`config.mk`:
```
export PLATFORM = asap7
export DESIGN_NAME = usb_xfer_ctrl
export DESIGN_NICKNAME = d
export VERILOG_FILES = /design/src/rtl/usb_xfer_ctrl.sv
export SDC_FILE = /design/constraint.sdc
export NUM_CORES = 1
export LEC_CHECK = 0
export BUFFER_PORTS_ARGS = -buffer_cell BUFx2_ASAP7_75t_R
export CAP_MARGIN = 10
export CORE_ASPECT_RATIO = 0.5
export CORE_MARGIN = 1
export CORE_UTILIZATION = 40
export CORNER = WC
export CTS_CLUSTER_SIZE = 14
export DETAILED_ROUTE_END_ITERATION = 8
export SYNTH_ARGS = -nofsm -noshare
export SYNTH_HDL_FRONTEND = slang
export SYNTH_SLANG_ARGS = --single-unit
```
`constraint.sdc`:
```
# times in ps, capacitances in fF
create_clock -name clk -period 1292 [get_ports clk]
set_clock_uncertainty 20 [all_clocks]
set_input_delay 64.6 -clock clk [delete_from_list [all_inputs] [get_ports clk]]
set_output_delay 64.6 -clock clk [all_outputs]
set_load 0.5 [all_outputs]
```
`src/rtl/usb_xfer_ctrl.sv`:
```
// usb_xfer_ctrl
// Device-side USB transaction sequencer sitting above the token/packet layer.
// Decodes OUT/SETUP/IN tokens addressed to this device, runs the data and
// handshake phases, keeps per-endpoint DATA0/DATA1 toggles and decides which
// handshake (ACK/NAK/STALL) to request from the packet layer.
//
// Ports:
//   clk, rst                 clock, synchronous active-high reset
//   dev_addr                 assigned device address
//   rx_*_token, rx_addr,
//   rx_endpoint              token strobes and their address/endpoint
//   rx_ack                   host ACK strobe
//   rx_data_type/_end/_error received data PID, end strobe and CRC error
//   ep_out_ready, ep_in_ready, ep_stall   per-endpoint buffer status
//   tx_ack/tx_nack/tx_stall  handshake request pulses
//   out_ep, out_active       endpoint receiving OUT/SETUP data, phase flag
//   out_commit/out_discard   keep / drop the received packet
//   setup_seen               valid SETUP packet committed
//   in_ep, in_start, in_toggle  IN data source select, start pulse, PID
//   in_done                  IN data packet fully transmitted
//   in_acked/in_timeout      IN packet acknowledged / abandoned
//   All outputs are registered: a strobe at cycle T is answered at T+1.

module usb_xfer_ctrl #(
    parameter int NUM_EP     = 4,
    parameter int HS_TIMEOUT = 800
) (
    input  logic              clk,
    input  logic              rst,
    input  logic [6:0]        dev_addr,
    input  logic              rx_in_token,
    input  logic              rx_out_token,
    input  logic              rx_setup_token,
    input  logic [6:0]        rx_addr,
    input  logic [3:0]        rx_endpoint,
    input  logic              rx_ack,
    input  logic [1:0]        rx_data_type,
    input  logic              rx_data_end,
    input  logic              rx_data_error,
    input  logic [NUM_EP-1:0] ep_out_ready,
    input  logic [NUM_EP-1:0] ep_in_ready,
    input  logic [NUM_EP-1:0] ep_stall,
    output logic              tx_ack,
    output logic              tx_nack,
    output logic              tx_stall,
    output logic [3:0]        out_ep,
    output logic              out_active,
    output logic              out_commit,
    output logic              out_discard,
    output logic              setup_seen,
    output logic [3:0]        in_ep,
    output logic              in_start,
    output logic              in_toggle,
    input  logic              in_done,
    output logic              in_acked,
    output logic              in_timeout
);

    localparam int CW = $clog2(HS_TIMEOUT + 1);
    localparam logic [CW-1:0] TO_LAST = CW'(HS_TIMEOUT - 1);

    typedef enum logic [2:0] {
        IDLE,
        OUT_DATA,
        SETUP_DATA,
        IN_DATA,
        IN_WAIT_ACK
    } state_t;

    state_t        state, state_nx;
    logic [CW-1:0] cnt, cnt_nx;
    logic [15:0]   out_tog, out_tog_nx, in_tog, in_tog_nx;
    logic [3:0]    out_ep_nx, in_ep_nx;
    logic          in_toggle_nx, out_active_nx;
    logic          tx_ack_nx, tx_nack_nx, tx_stall_nx;
    logic          out_commit_nx, out_discard_nx, setup_seen_nx;
    logic          in_start_nx, in_acked_nx, in_timeout_nx;

    // Endpoint status widened to 16 bits so a 4-bit endpoint number can
    // index it directly for any NUM_EP.
    logic [15:0] out_rdy_w, in_rdy_w, stall_w;
    assign out_rdy_w = 16'(ep_out_ready);
    assign in_rdy_w  = 16'(ep_in_ready);
    assign stall_w   = 16'(ep_stall);

    logic token_any, token_hit, timed_out;
    assign token_any = rx_in_token | rx_out_token | rx_setup_token;
    assign token_hit = token_any && (rx_addr == dev_addr) &&
                       (32'(rx_endpoint) < NUM_EP);
    // Last waiting cycle: the counter holds the number of cycles already
    // spent in the state, so HS_TIMEOUT cycles have elapsed at TO_LAST.
    assign timed_out = (cnt == TO_LAST);

    // Next-state, toggle and response decode. Any token arriving during a
    // data or ACK wait aborts the transaction exactly like a timeout, and
    // that token is dropped rather than started.
    always_comb begin
        state_nx       = state;
        cnt_nx         = '0;
        out_tog_nx     = out_tog;
        in_tog_nx      = in_tog;
        out_ep_nx      = out_ep;
        in_ep_nx       = in_ep;
        in_toggle_nx   = in_toggle;
        tx_ack_nx      = 1'b0;
        tx_nack_nx     = 1'b0;
        tx_stall_nx    = 1'b0;
        out_commit_nx  = 1'b0;
        out_discard_nx = 1'b0;
        setup_seen_nx  = 1'b0;
        in_start_nx    = 1'b0;
        in_acked_nx    = 1'b0;
        in_timeout_nx  = 1'b0;

        case (state)
            IDLE: begin
                if (token_hit) begin
                    if (rx_setup_token) begin
                        out_ep_nx = rx_endpoint;
                        state_nx  = SETUP_DATA;
                    end else if (rx_out_token) begin
                        out_ep_nx = rx_endpoint;
                        state_nx  = OUT_DATA;
                    end else if (stall_w[rx_endpoint]) begin
                        tx_stall_nx = 1'b1;
                    end else if (!in_rdy_w[rx_endpoint]) begin
                        tx_nack_nx = 1'b1;
                    end else begin
                        in_ep_nx     = rx_endpoint;
                        in_toggle_nx = in_tog[rx_endpoint];
                        in_start_nx  = 1'b1;
                        state_nx     = IN_DATA;
                    end
                end
            end

            OUT_DATA: begin
                if (token_any || timed_out) begin
                    out_discard_nx = 1'b1;
                    state_nx       = IDLE;
                end else if (rx_data_end) begin
                    state_nx = IDLE;
                    if (rx_data_error) begin
                        out_discard_nx = 1'b1;
                    end else if (stall_w[out_ep]) begin
                        tx_stall_nx    = 1'b1;
                        out_discard_nx = 1'b1;
                    end else if (!out_rdy_w[out_ep]) begin
                        tx_nack_nx     = 1'b1;
                        out_discard_nx = 1'b1;
                    end else if (rx_data_type != {out_tog[out_ep], 1'b0}) begin
                        // Host missed our previous ACK and resent: ACK again
                        // but keep only the first copy.
                        tx_ack_nx      = 1'b1;
                        out_discard_nx = 1'b1;
                    end else begin
                        tx_ack_nx           = 1'b1;
                        out_commit_nx       = 1'b1;
                        out_tog_nx[out_ep]  = ~out_tog[out_ep];
                    end
                end else begin
                    cnt_nx = cnt + CW'(1);
                end
            end

            SETUP_DATA: begin
                if (token_any || timed_out) begin
                    out_discard_nx = 1'b1;
                    state_nx       = IDLE;
                end else if (rx_data_end) begin
                    state_nx = IDLE;
                    if (rx_data_error || (rx_data_type != 2'b00)) begin
                        out_discard_nx = 1'b1;
                    end else begin
                        // SETUP always resynchronises both directions so the
                        // following data/status stage starts with DATA1.
                        tx_ack_nx          = 1'b1;
                        out_commit_nx      = 1'b1;
                        setup_seen_nx      = 1'b1;
                        out_tog_nx[out_ep] = 1'b1;
                        in_tog_nx[out_ep]  = 1'b1;
                    end
                end else begin
                    cnt_nx = cnt + CW'(1);
                end
            end

            IN_DATA: begin
                if (in_done) begin
                    state_nx = IN_WAIT_ACK;
                end
            end

            IN_WAIT_ACK: begin
                if (token_any || timed_out) begin
                    in_timeout_nx = 1'b1;
                    state_nx      = IDLE;
                end else if (rx_ack) begin
                    in_acked_nx      = 1'b1;
                    in_tog_nx[in_ep] = ~in_tog[in_ep];
                    state_nx         = IDLE;
                end else begin
                    cnt_nx = cnt + CW'(1);
                end
            end

            default: state_nx = IDLE;
        endcase

        // Stays high through the response cycle that follows the data phase.
        out_active_nx = (state_nx == OUT_DATA) || (state_nx == SETUP_DATA) ||
                        (state == OUT_DATA) || (state == SETUP_DATA);
    end

    // State, toggles and all registered outputs.
    always_ff @(posedge clk) begin
        if (rst) begin
            state       <= IDLE;
            cnt         <= '0;
            out_tog     <= '0;
            in_tog      <= '0;
            out_ep      <= '0;
            in_ep       <= '0;
            in_toggle   <= 1'b0;
            out_active  <= 1'b0;
            tx_ack      <= 1'b0;
            tx_nack     <= 1'b0;
            tx_stall    <= 1'b0;
            out_commit  <= 1'b0;
            out_discard <= 1'b0;
            setup_seen  <= 1'b0;
            in_start    <= 1'b0;
            in_acked    <= 1'b0;
            in_timeout  <= 1'b0;
        end else begin
            state       <= state_nx;
            cnt         <= cnt_nx;
            out_tog     <= out_tog_nx;
            in_tog      <= in_tog_nx;
            out_ep      <= out_ep_nx;
            in_ep       <= in_ep_nx;
            in_toggle   <= in_toggle_nx;
            out_active  <= out_active_nx;
            tx_ack      <= tx_ack_nx;
            tx_nack     <= tx_nack_nx;
            tx_stall    <= tx_stall_nx;
            out_commit  <= out_commit_nx;
            out_discard <= out_discard_nx;
            setup_seen  <= setup_seen_nx;
            in_start    <= in_start_nx;
            in_acked    <= in_acked_nx;
            in_timeout  <= in_timeout_nx;
        end
    end

endmodule

```
# Yosys cells after proc, flatten, opt, wreduce, memory -nomap -nowiden
# Index checks and enable logic that the tools add are counted.
# Widths: inputs -> output; s select.
[totals]
ff_bits = 64
inputBits = 41
out_inout_bits = 19
wordCells = 183
[op_classes]
addsub = 1
magnitude_cmp = 6
eq_ne = 20
n_mux = 103
bitwise_logic = 13
reduce_logical = 23
[ops]
columns = ["cell", "n"]
rows = [
  ["$mux 16", 14],
  ["$pmux 16 s2", 2],
  ["$mux 1", 53],
  ["$mux 10", 4],
  ["$bwmux 16", 2],
  ["$or 16x16->16", 2],
  ["$mux 3", 10],
  ["$bmux 1 s4", 7],
  ["$ne 2x2->1 const B", 11],
  ["$pmux 10 s2", 1],
  ["$lt 4x5->1 const B", 3],
  ["$pmux 3 s4", 1],
  ["$reduce_and 6->1", 2],
  ["$add 10x1->10 const B", 1],
  ["$eq 10x10->1 const B", 1],
  ["$pmux 1 s2", 5],
  ["$reduce_and 10->1", 1],
  ["$eq 3x2->1 const B", 3],
  ["$not 1->1", 9],
  ["$demux 1 s4", 2],
  ["$ge 4x1->1 const B", 2],
  ["$mux 4", 2],
  ["$reduce_bool 2->1", 4],
  ["$eq 7x7->1", 1],
  ["12 further kinds", 23],
]

# Logic depth before layout (Yosys ltp)
# Gate-level depths: netlist (run 1).
[depth]
ltp_word = 12
depth_mapped = 10
mapped_depth_nobuf = 7

# Least setup slack after synthesis (run 1)
# No wires, ideal clock.
[synth_timing]
path_type = "flip-flop to flip-flop"
from = "register cnt[0]"
to = "register in_tog[8]"
setup_time_ps = 27.6
arrival_time_ps = 493.2
required_time_ps = 1244.4
setup_slack_ps = 751.2
path_stages_with_launch = 11
path_buffers = 3
period_less_slack_ps = 540.8
path_cell_list = "DFFHQNx1 > OR4x2 > NOR2x2 > AOI21x1 > OA211x2 > BUFx6f > AND5x2 > BUFx12f > AOI21x1 > OA211x2 > BUFx2"
[synth_between]
elab_chain_cells = 4
elab_cells_between_ends = 5
cone_classes = "eq/ne (3); reduce/logical (2)"
[synth_lines]
columns = ["element", "line_no", "source"]
rows = [
  ["start, declared", "71", "logic [CW-1:0] cnt, cnt_nx;"],
  ["start signal, assigned", "237", "cnt <= cnt_nx;"],
  ["$eq 10x10->1 (*)", "92", "assign timed_out = (cnt == TO_LAST);"],
  ["$logic_or 1x1->1 (*)", "167, 195", ""],
  ["$ne 2x2->1 (no line)", "--", ""],
  ["$reduce_and 6->1 (no line) (*)", "--", ""],
  ["end signal, assigned", "239", "in_tog <= in_tog_nx;"],
  ["end, declared", "72", "logic [15:0] out_tog, out_tog_nx, in_tog, in_tog_nx;"],
]
# Every way passes the cells marked *; elsewhere a longest branch is shown, timed or not.
# A chain may end at the register's enable or synchronous reset.

# Worst setup path after layout (run 1)
[layout_timing]
from = "register cnt[0]"
to = "register in_tog[12]"
# The elaborated chain is that of the path after synthesis.

==> impl_metrics.tcl, run 1 <==
set metrics [dict create \
    synth_commonest_cells "DFFHQNx1, INVx1, NOR2x1" \
    synth.most_common_cell "DFFHQNx1" \
    worstPathRequired_ps 1336 \
    cts_setup_buffers 0 \
    setup_viol 0 \
    hold_viol 0 \
    syn_nets 560 \
    coreArea_um2 151 \
    htreeDepth 3 \
    overflow 0 \
    setup_tns_ps 0 \
    status "complete, no violations" \
    clk_pin_slew_ps 33 \
    reg2reg_slack_ps 687 \
    final_util_pct 44.0 \
    crit_path_max_fanout 17 \
    syn2layout_area_growth_pct 7.91 \
    drc_errors 0 \
    yosysSeqAreaShare_pct 30.4 \
    track_usage_pct 7.55 \
    slew-limit-headroom_pct 36.7 \
    grt_max_degree 29 \
    cp-end-kind "register" \
    crit_slowest_cell "OA211x2" \
    clock_sink_count 64 \
    yosysTopAreaCellShare_pct 30.4 \
    gp_routability_congestion 0.560 \
    firstDrtPassIters 3 \
    p_clk_share_pct 41.0 \
    crit_type "reg2reg" \
    drive_above_1_share_pct 30.3 \
    portBuffers 59 \
    m3_length_um 569 \
    ios 60 \
    power.internal_uw 70.5 \
    die_area_um2 210 \
    min_period_ps 605 \
    finalMaxSlewViolations 0 \
    cts_buffers 9 \
    syn_inst 519 \
    holdCritStartpoint "rx_ack" \
    combPwrFrac_pct 8.7 \
    avgSynthCellArea_um2 0.118 \
    tightest_slew_ps 203 \
    grt_pass1_vias 4269 \
    crit_path_cell_trace "OR4x2 > NOR2x2 > AOI21x1 > OA211x2 > AND5x2 > OR4x1 > AOI221x1" \
    period_share_pct 46.9 \
    wire_per_inst_um 2.07 \
    rows 32 \
    r2r-end "in_tog[12]" \
    vdd_ir_drop_max_uv 395 \
    clk_latency_ps 91 \
    ys_ff_latch 64 \
    die_h_um 10.8 \
    yosysTopAreaCell "DFFHQNx1" \
    wl_m2_um 568 \
    n_fill_cell 779 \
    ant_nets 0 \
    diodes 0 \
    ys_top_cells_by_area "DFFHQNx1, NOR2x1, NAND2x1, AO21x1, OA211x2" \
    die_w_um 19.5 \
    vias 4655 \
    worstHoldEndpoint "in_acked" \
    async_flop_share_pct 0 \
    ys.flop_type "DFFHQNx1" \
    power-per-cell-area_nw_per_um2 1390 \
    yosysUniqueCellTypes 37 \
    cts_root_buf "BUFx4" \
    wirelength_um 1280 \
    swShare_pct 22.2 \
    grt_pass1_wl_um 2030 \
    max_stage_delay_ps 111 \
    floorplan.initialDensity_pct 40.7 \
    fmax_mhz 1650 \
    holdCritPathClass "in2reg" \
    maxCapViolCount 0 \
    yosysWarnings 1 \
    drt_iter0_drc 107 \
    rsz0062_at_grt "false" \
    worstPathArrival_ps 649 \
    syn_area_um2 61.4 \
    viasPerCell 7.53 \
    m4_length_um 82 \
    p_seq_share_pct 50.3 \
    reg2reg_from "cnt[0]" \
    p_leak_nw 863 \
    cts_tree "done" \
    startpoint_type "register" \
    final_nets 591 \
    netSwitchingPower_uw 20.4 \
    whs_path_depth 3 \
    r2r_cells 7 \
    cts.path.max_buffers 2 \
    place_hpwl_um 952 \
]
[worst max-delay path by stage]
stage                          from  slack [ps]          to  cells past startpoint
after floorplan              cnt[0]         751   in_tog[8]                     10
after global placement    out_ep[0]         691  out_tog[3]                      7
after detailed placement  out_ep[0]         691  out_tog[1]                      7
after CTS                    cnt[0]         688  in_tog[12]                      7
after global routing         cnt[0]         666  in_tog[13]                      7
final                        cnt[0]         687  in_tog[12]                      7
[flip-flops by register name, indices dropped and copies added, names as in the netlist, 3 cells and up]
signal,flops
out_tog,16
in_ep,4
cnt,10
state,3
out_ep,4
in_tog,16
[power groups by stage]
stage / registers, mW / clock network [mW] / logic [mW]
CTS: 0.0462 / 0.0380 / 0.00803
global route: 0.0461 / 0.0398 / 0.00838
global placement: 0.0480 / 0 / 0.00785
floorplan: 0.0480 / 0 / 0.00542
finish: 0.0462 / 0.0376 / 0.00802
detailed placement: 0.0480 / 0 / 0.00787
[per-stage QoR]
stage / setup WS [ps] / power, mW / std cells / hold WS [ps] / cell area (um^2)
after CTS: 688 / 0.0922 / 618 / 15.3 / 66.2
after detailed placement: 691 / 0.0559 / 600 / 59.3 / 64.1
after global routing: 666 / 0.0943 / 618 / 12.3 / 66.2
after floorplan: 751 / 0.0534 / 519 / 47.9 / 61.4
final: 687 / 0.0918 / 618 / 16.6 / 66.2
after global placement: 691 / 0.0559 / 600 / 58.6 / 64.1
[routing by layer]
layer | vias up | share of wire [%] | track usage [%]
M2 | 2508 | 44 | 18.0
M6 | 0 | 0 | 0
M5 | 0 | 4.8 | 2.18
M4 | 62 | 6.4 | 2.26
M3 | 236 | 44 | 14.3
M1 | 1849 | - | -
M7 | - | 0 | 0
[kinds of logic (layout without fill, tap and decap cells)]
family | after synthesis | in the layout | synth area share (%)
and+or+nand+nor | 208 | 208 | 31.0
AOI/OAI and AO/OA | 134 | 134 | 25.9
DFF | 64 | 64 | 30.4
buffers and inverters | 103 | 138 | 10.1
xor gates and xnor gates | 10 | 10 | 2.61
[critical path, delay by kind of cell, from the launching register on]
family             cells  cell delay [ps]
and+or+nand+nor        4              278
DFF                    1              107
AOI/OAI and AO/OA      3              166
[layout by cell type (no fill, tap or decap), drive strengths merged, types with 7 or more instances in the layout]
master and instances:
XNOR2 7, AND5 7, OR3 17, OR4 11, NOR2 50, AOI21 12, INV 59, OA21 11
NAND2 46, AOI221 8, OAI22 8, OR2 7, AND4 11, AND3 33, DFFHQN 64, AND2 25
AO21 43, BUF 79, AO32 7, OA211 26
[cell type report]
type                    count  area, um^2  share of cell area [%]
multi-input cells         352        36.5                    55.1
flip-flops and latches     64        18.7                    28.2
repair buffers             65        4.74                    7.15
inverters                  58        2.57                    3.87
well taps                  64        1.87                    2.82
clock buffers              14        1.82                    2.75
clock inverters             1      0.0729                   0.110
[repair_timing]
item,CTS,global route
endpoints found under the hold margin,3,0
setup endpoints to repair,0,0
hold buffers,3,0
gates resized for setup,0,0
Note: power is estimated with default switching activity, not from simulation.
==> run 2, diff against run 1 <==
clock period = 560 ps   (was 1292 ps; I/O delays follow)
==> run 2 against run 1 <==
Flip-flop and latch count is the same; routed wire length up 1.5%; via count decreased by 0.67%; sequential power rose by 130%; die area did not move; critical path depth is the same; hold slack got worse by 14 ps; first-iteration DRC count fell by 26%; combinational power grew 130%; setup slack worse by 650 ps; critical endpoint is now in_tog[15]; highest routed layer unchanged.
==> impl_metrics.tcl, run 2 (synthesis results as in run 1) <==
set metrics [dict create \
    floorplan.initialDensity_pct 40.7 \
    setup_viol 0 \
    mostFrequentLayoutCell "BUFx2" \
    fmax_mhz 1910 \
    clk_pin_slew_ps 39 \
    grt_max_degree 32 \
    clock_sink_count 64 \
    whs_path_depth 4 \
    seq_area_um2 18.7 \
    die_h_um 10.8 \
    period_share_pct 93.6 \
    holdCritStartpoint "rx_ack" \
    portBuffers 59 \
    firstDrtPassIters 4 \
    overflow 0 \
    clk_latency_ps 94 \
    reg2reg_from "cnt[1]" \
    crit_path_cell_trace "OR4x2 > NOR2x2 > AOI21x1 > OA211x2 > AND5x2 > OR4x1 > AOI221x1" \
    place_hpwl_um 984 \
    power-per-cell-area_nw_per_um2 3180 \
    final_nets 616 \
    die_w_um 19.5 \
    rows 32 \
    vias 4624 \
    cts_buffers 9 \
    diodes 0 \
    n_fill_cell 797 \
    cts_tree "done" \
    ant_nets 0 \
    drive_above_1_share_pct 33.4 \
    crit_slowest_cell "DFFHQNx1" \
    viasPerCell 7.18 \
    min_period_ps 524 \
    multi_input_area_um2 36.5 \
    final_area_um2 68.6 \
    max_stage_delay_ps 103 \
    worstPathRequired_ps 607 \
    htreeDepth 3 \
    grt_pass1_wl_um 2050 \
    drt_iter0_drc 79 \
    power.total_uw 218 \
    largestRegisters "in_tog (16), out_tog (16), cnt (10)" \
    wirelength_um 1300 \
    track_usage_pct 7.59 \
    tightest_slew_ps 228 \
    wire_per_inst_um 2.02 \
    slew-limit-headroom_pct 28.6 \
    r2r_cells 7 \
    syn2layout_area_growth_pct 11.8 \
    drc_errors 0 \
    status "complete, no violations" \
    coreArea_um2 151 \
    holdCritPathClass "in2reg" \
    most-common-layout-cells "BUFx2, DFFHQNx1, INVx1" \
    cts.path.max_buffers 2 \
    final_util_pct 45.5 \
    holdWs_ps 2.58 \
    setup_tns_ps 0 \
    placed_area_um2 65.5 \
    r2r-end "in_tog[15]" \
    hold_viol 0 \
    gp_routability_congestion 0.548 \
    grt_pass1_vias 4376 \
    ios 60 \
    finalMaxSlewViolations 0 \
    cp-end-kind "register" \
    p_leak_nw 908 \
    worstHoldEndpoint "in_acked" \
    cts_root_buf "BUFx4" \
    reg2reg_slack_ps 36 \
    vdd_ir_drop_max_uv 1630 \
    maxCapViolCount 0 \
    worstPathArrival_ps 571 \
    die_area_um2 210 \
    crit_type "reg2reg" \
    crit_path_max_fanout 16 \
    startpoint_type "register" \
    rsz0062_at_grt "false" \
]
==> run 2: changes by cell type in the layout (fill, tap and decap cells not counted) <==
cell / change
CKINVDCx5p33: +1
INVx5: +1
BUFx6f: +2
BUFx2: +21
INVx6: +2
BUFx4f: -1
==> run 2: cell type report <==
type | instances | share of cell area (%)
multi-input cells | 352 | 53.2
well taps | 64 | 2.72
clock buffers | 11 | 2.27
flip-flops and latches | 64 | 27.2
repair buffers | 90 | 9.78
clock inverters | 5 | 1.06
inverters | 58 | 3.74
==> run 2: critical path: cells and delay by family, from the launching register on <==
kind | cells | cell delay [ps]
compound gates | 3 | 113
simple gates | 4 | 257
flops | 1 | 103
==> run 2: repair_timing <==
item / 4_1_cts / 5_1_grt
hold buffers: 11 / 0
setup buffers: 0 / 0
resized for setup: 0 / 0
hold endpoints to repair: 12 / 0
==> run 2: power breakdown <==
| group | switching [mW] | internal [mW] | total [mW] |
|---|---|---|---|
| Clock | 0.0462 | 0.0473 | 0.0935 |
| Combinational | 0.00865 | 0.00909 | 0.0185 |
| Sequential | 0.0000147 | 0.106 | 0.106 |
| Total | 0.0549 | 0.162 | 0.218 |
==> run 2: metrics by stage <==
step                std cells  setup slack (ps)
floorplan                 519              19.2
global placement          617              49.0
detailed placement        617              43.1
CTS                       644              34.6
global route              644              20.2
finish                    644              36.1
==> run 2: per-layer routing <==
metal / up-vias / wire, um / GRT usage, %
M5: 0 / 57 / 2.22
M1: 1900 / - / -
M3: 229 / 577 / 14.6
M4: 60 / 101 / 1.94
M7: - / 0 / 0
M2: 2435 / 562 / 18.2
M6: 0 / 0 / 0
==> run 2: how the worst max path moves through the flow <==
| stage | startpoint | to | slack, ps |
|---|---|---|---|
| CTS | cnt[1] | in_tog[12] | 35 |
| global route | cnt[1] | in_tog[12] | 20 |
| global placement | state[1] | in_tog[1] | 49 |
| floorplan | cnt[0] | in_tog[8] | 19 |
| finish | cnt[1] | in_tog[15] | 36 |
| detailed placement | cnt[1] | in_tog[12] | 43 |
==> run 3, diff against run 2 <==
clock period = 590 ps   (was 560 ps; I/O delays follow)
==> run 3 against run 2 <==
Clock power shrank 18%; clock-buffer cell count grew 3; sequential share of layout area rose by 0.39 points; setup slack better by 3.8 ps; final cell count fell by 0.93%; first-iteration DRC count rose by 39%; sequential power fell by 5%; die area is the same; design area decreased by 1.4%; core utilization shrank 0.65 points; via count is 0.37% lower; routed wire length down 1.8%; largest power group unchanged.
==> impl_metrics.tcl, run 3 (synthesis results as in run 1) <==
set metrics [dict create \
    slew-limit-headroom_pct 24.4 \
    n_fill_cell 847 \
    grt_pass1_vias 4294 \
    status "complete, no violations" \
    maxCapViolCount 0 \
    gp_routability_congestion 0.547 \
    die_w_um 19.5 \
    drive_above_1_share_pct 32.8 \
    largestRegisters "in_tog (16), out_tog (16), cnt (10)" \
    grt_pass1_wl_um 2010 \
    ios 60 \
    tightest_slew_ps 242 \
    m3_length_um 567 \
    min_period_ps 550 \
    crit_buf_inv 1 \
    diodes 0 \
    setup_tns_ps 0 \
    vias 4607 \
    holdCritStartpoint "rx_ack" \
    worstPathRequired_ps 636 \
    cpMostUsedCell "OR4x1" \
    startpoint_type "register" \
    ant_nets 0 \
    wire_per_inst_um 2.00 \
    hold_viol 0 \
    viasPerCell 7.22 \
    seq_area_um2 18.7 \
    grt_max_degree 32 \
    multi_input_area_um2 36.5 \
    wl_m2_um 581 \
    power-per-cell-area_nw_per_um2 2890 \
    m4_length_um 78 \
    coreArea_um2 151 \
    drc_errors 0 \
    floorplan.initialDensity_pct 40.7 \
    most-common-layout-cells "BUFx2, DFFHQNx1, INVx1" \
    clock_sink_count 64 \
    cts.path.max_buffers 2 \
    die_area_um2 210 \
    whs_path_depth 4 \
    crit_slowest_cell "DFFHQNx1" \
    cts_setup_buffers 0 \
    cp-end-kind "register" \
    worstHoldEndpoint "in_acked" \
    crit_path_max_fanout 16 \
    cts_tree "done" \
    syn2layout_area_growth_pct 10.2 \
    fmax_mhz 1820 \
    portBuffers 59 \
    rsz0062_at_grt "false" \
    finalMaxSlewViolations 0 \
    highest_layer "M5" \
    wirelength_um 1280 \
    mostFrequentLayoutCell "BUFx2" \
    reg2reg_slack_ps 40 \
    cts_buffers 9 \
    final_nets 611 \
    crit_type "reg2reg" \
    critical-path-top-delay-family "simple AND/OR/NAND/NOR gates" \
    drt_iter0_drc 110 \
    p_leak_nw 889 \
    htreeDepth 3 \
    die_h_um 10.8 \
    worstPathArrival_ps 596 \
    clk_latency_ps 92 \
    clk_pin_slew_ps 35 \
    firstDrtPassIters 2 \
    place_hpwl_um 960 \
    period_share_pct 93.2 \
    r2r_cells 7 \
    cts_resized 0 \
    cts_root_buf "BUFx4" \
    holdCritPathClass "in2reg" \
    max_stage_delay_ps 124 \
    track_usage_pct 7.53 \
    crit_path_cell_trace "INVx3 > NAND2x1 > NOR2x1 > OR4x1 > AND5x2 > OR4x1 > AOI221x1" \
    setup_viol 0 \
    vdd_ir_drop_max_uv 846 \
    final_util_pct 44.9 \
    rows 32 \
    r2r-end "in_tog[15]" \
    overflow 0 \
    reg2reg_from "in_ep[0]" \
]
-- run 3: changes by cell type in the layout (fill, tap and decap cells not counted), sizes merged --
cell,before,now
BUF,101,99
CKINVDC,1,0
INV,62,59
-- run 3: where the power goes --
part	total [mW]	switching [mW]	internal (mW)
Sequential	0.101	0.0000217	0.101
Combinational	0.0174	0.00811	0.00864
Clock	0.0768	0.0366	0.0402
-- run 3: layer usage --
| layer | global-route usage (%) | vias up |
|---|---|---|
| M1 | - | 1889 |
| M2 | 18.2 | 2467 |
| M3 | 14.1 | 190 |
| M4 | 2.24 | 61 |
| M5 | 2.16 | 0 |
| M6 | 0 | 0 |
| M7 | 0 | - |
-- run 3: worst max-delay path by stage --
stage / from / endpoint / cells after the start
finish: in_ep[0] / in_tog[15] / 7
global route: in_ep[0] / in_tog[15] / 7
floorplan: cnt[0] / in_tog[8] / 10
detailed placement: in_ep[0] / in_tog[15] / 7
global placement: cnt[0] / in_tog[12] / 7
CTS: in_ep[0] / in_tog[15] / 7
-- run 3: stage by stage --
stage / setup WS, ps / cell area, um^2 / total power, mW / hold WS, ps / std cells
after CTS: 37.8 / 67.6 / 0.197 / 2.77 / 638
final: 39.8 / 67.6 / 0.195 / 6.89 / 638
after global placement: 53.3 / 65.0 / 0.121 / 52.8 / 611
after global routing: 24.8 / 67.6 / 0.201 / 4.54 / 638
after detailed placement: 43.7 / 65.0 / 0.121 / 52.7 / 611
after floorplan: 49.2 / 61.4 / 0.116 / 12.8 / 519
-- run 3: worst min-delay path: cells and delay by family --
| kind | cells | cell delay (ps) |
|---|---|---|
| buf+inv | 3 | 89 |
| simple gates | 1 | 24 |
-- run 3: final cells by class --
cell class                 count  share of cell area, %
inverter                      58                   3.79
clock inverter                 1                  0.108
timing repair buffer          85                   9.27
tap                           64                   2.76
clock buffer                  14                   2.48
sequential                    64                   27.6
multi-input combinational    352                   54.0
-- run 3: what timing repair did --
item	4_1_cts	5_1_grt
setup endpoints to repair	0	0
endpoints found under the hold margin	17	0
hold buffers	12	0
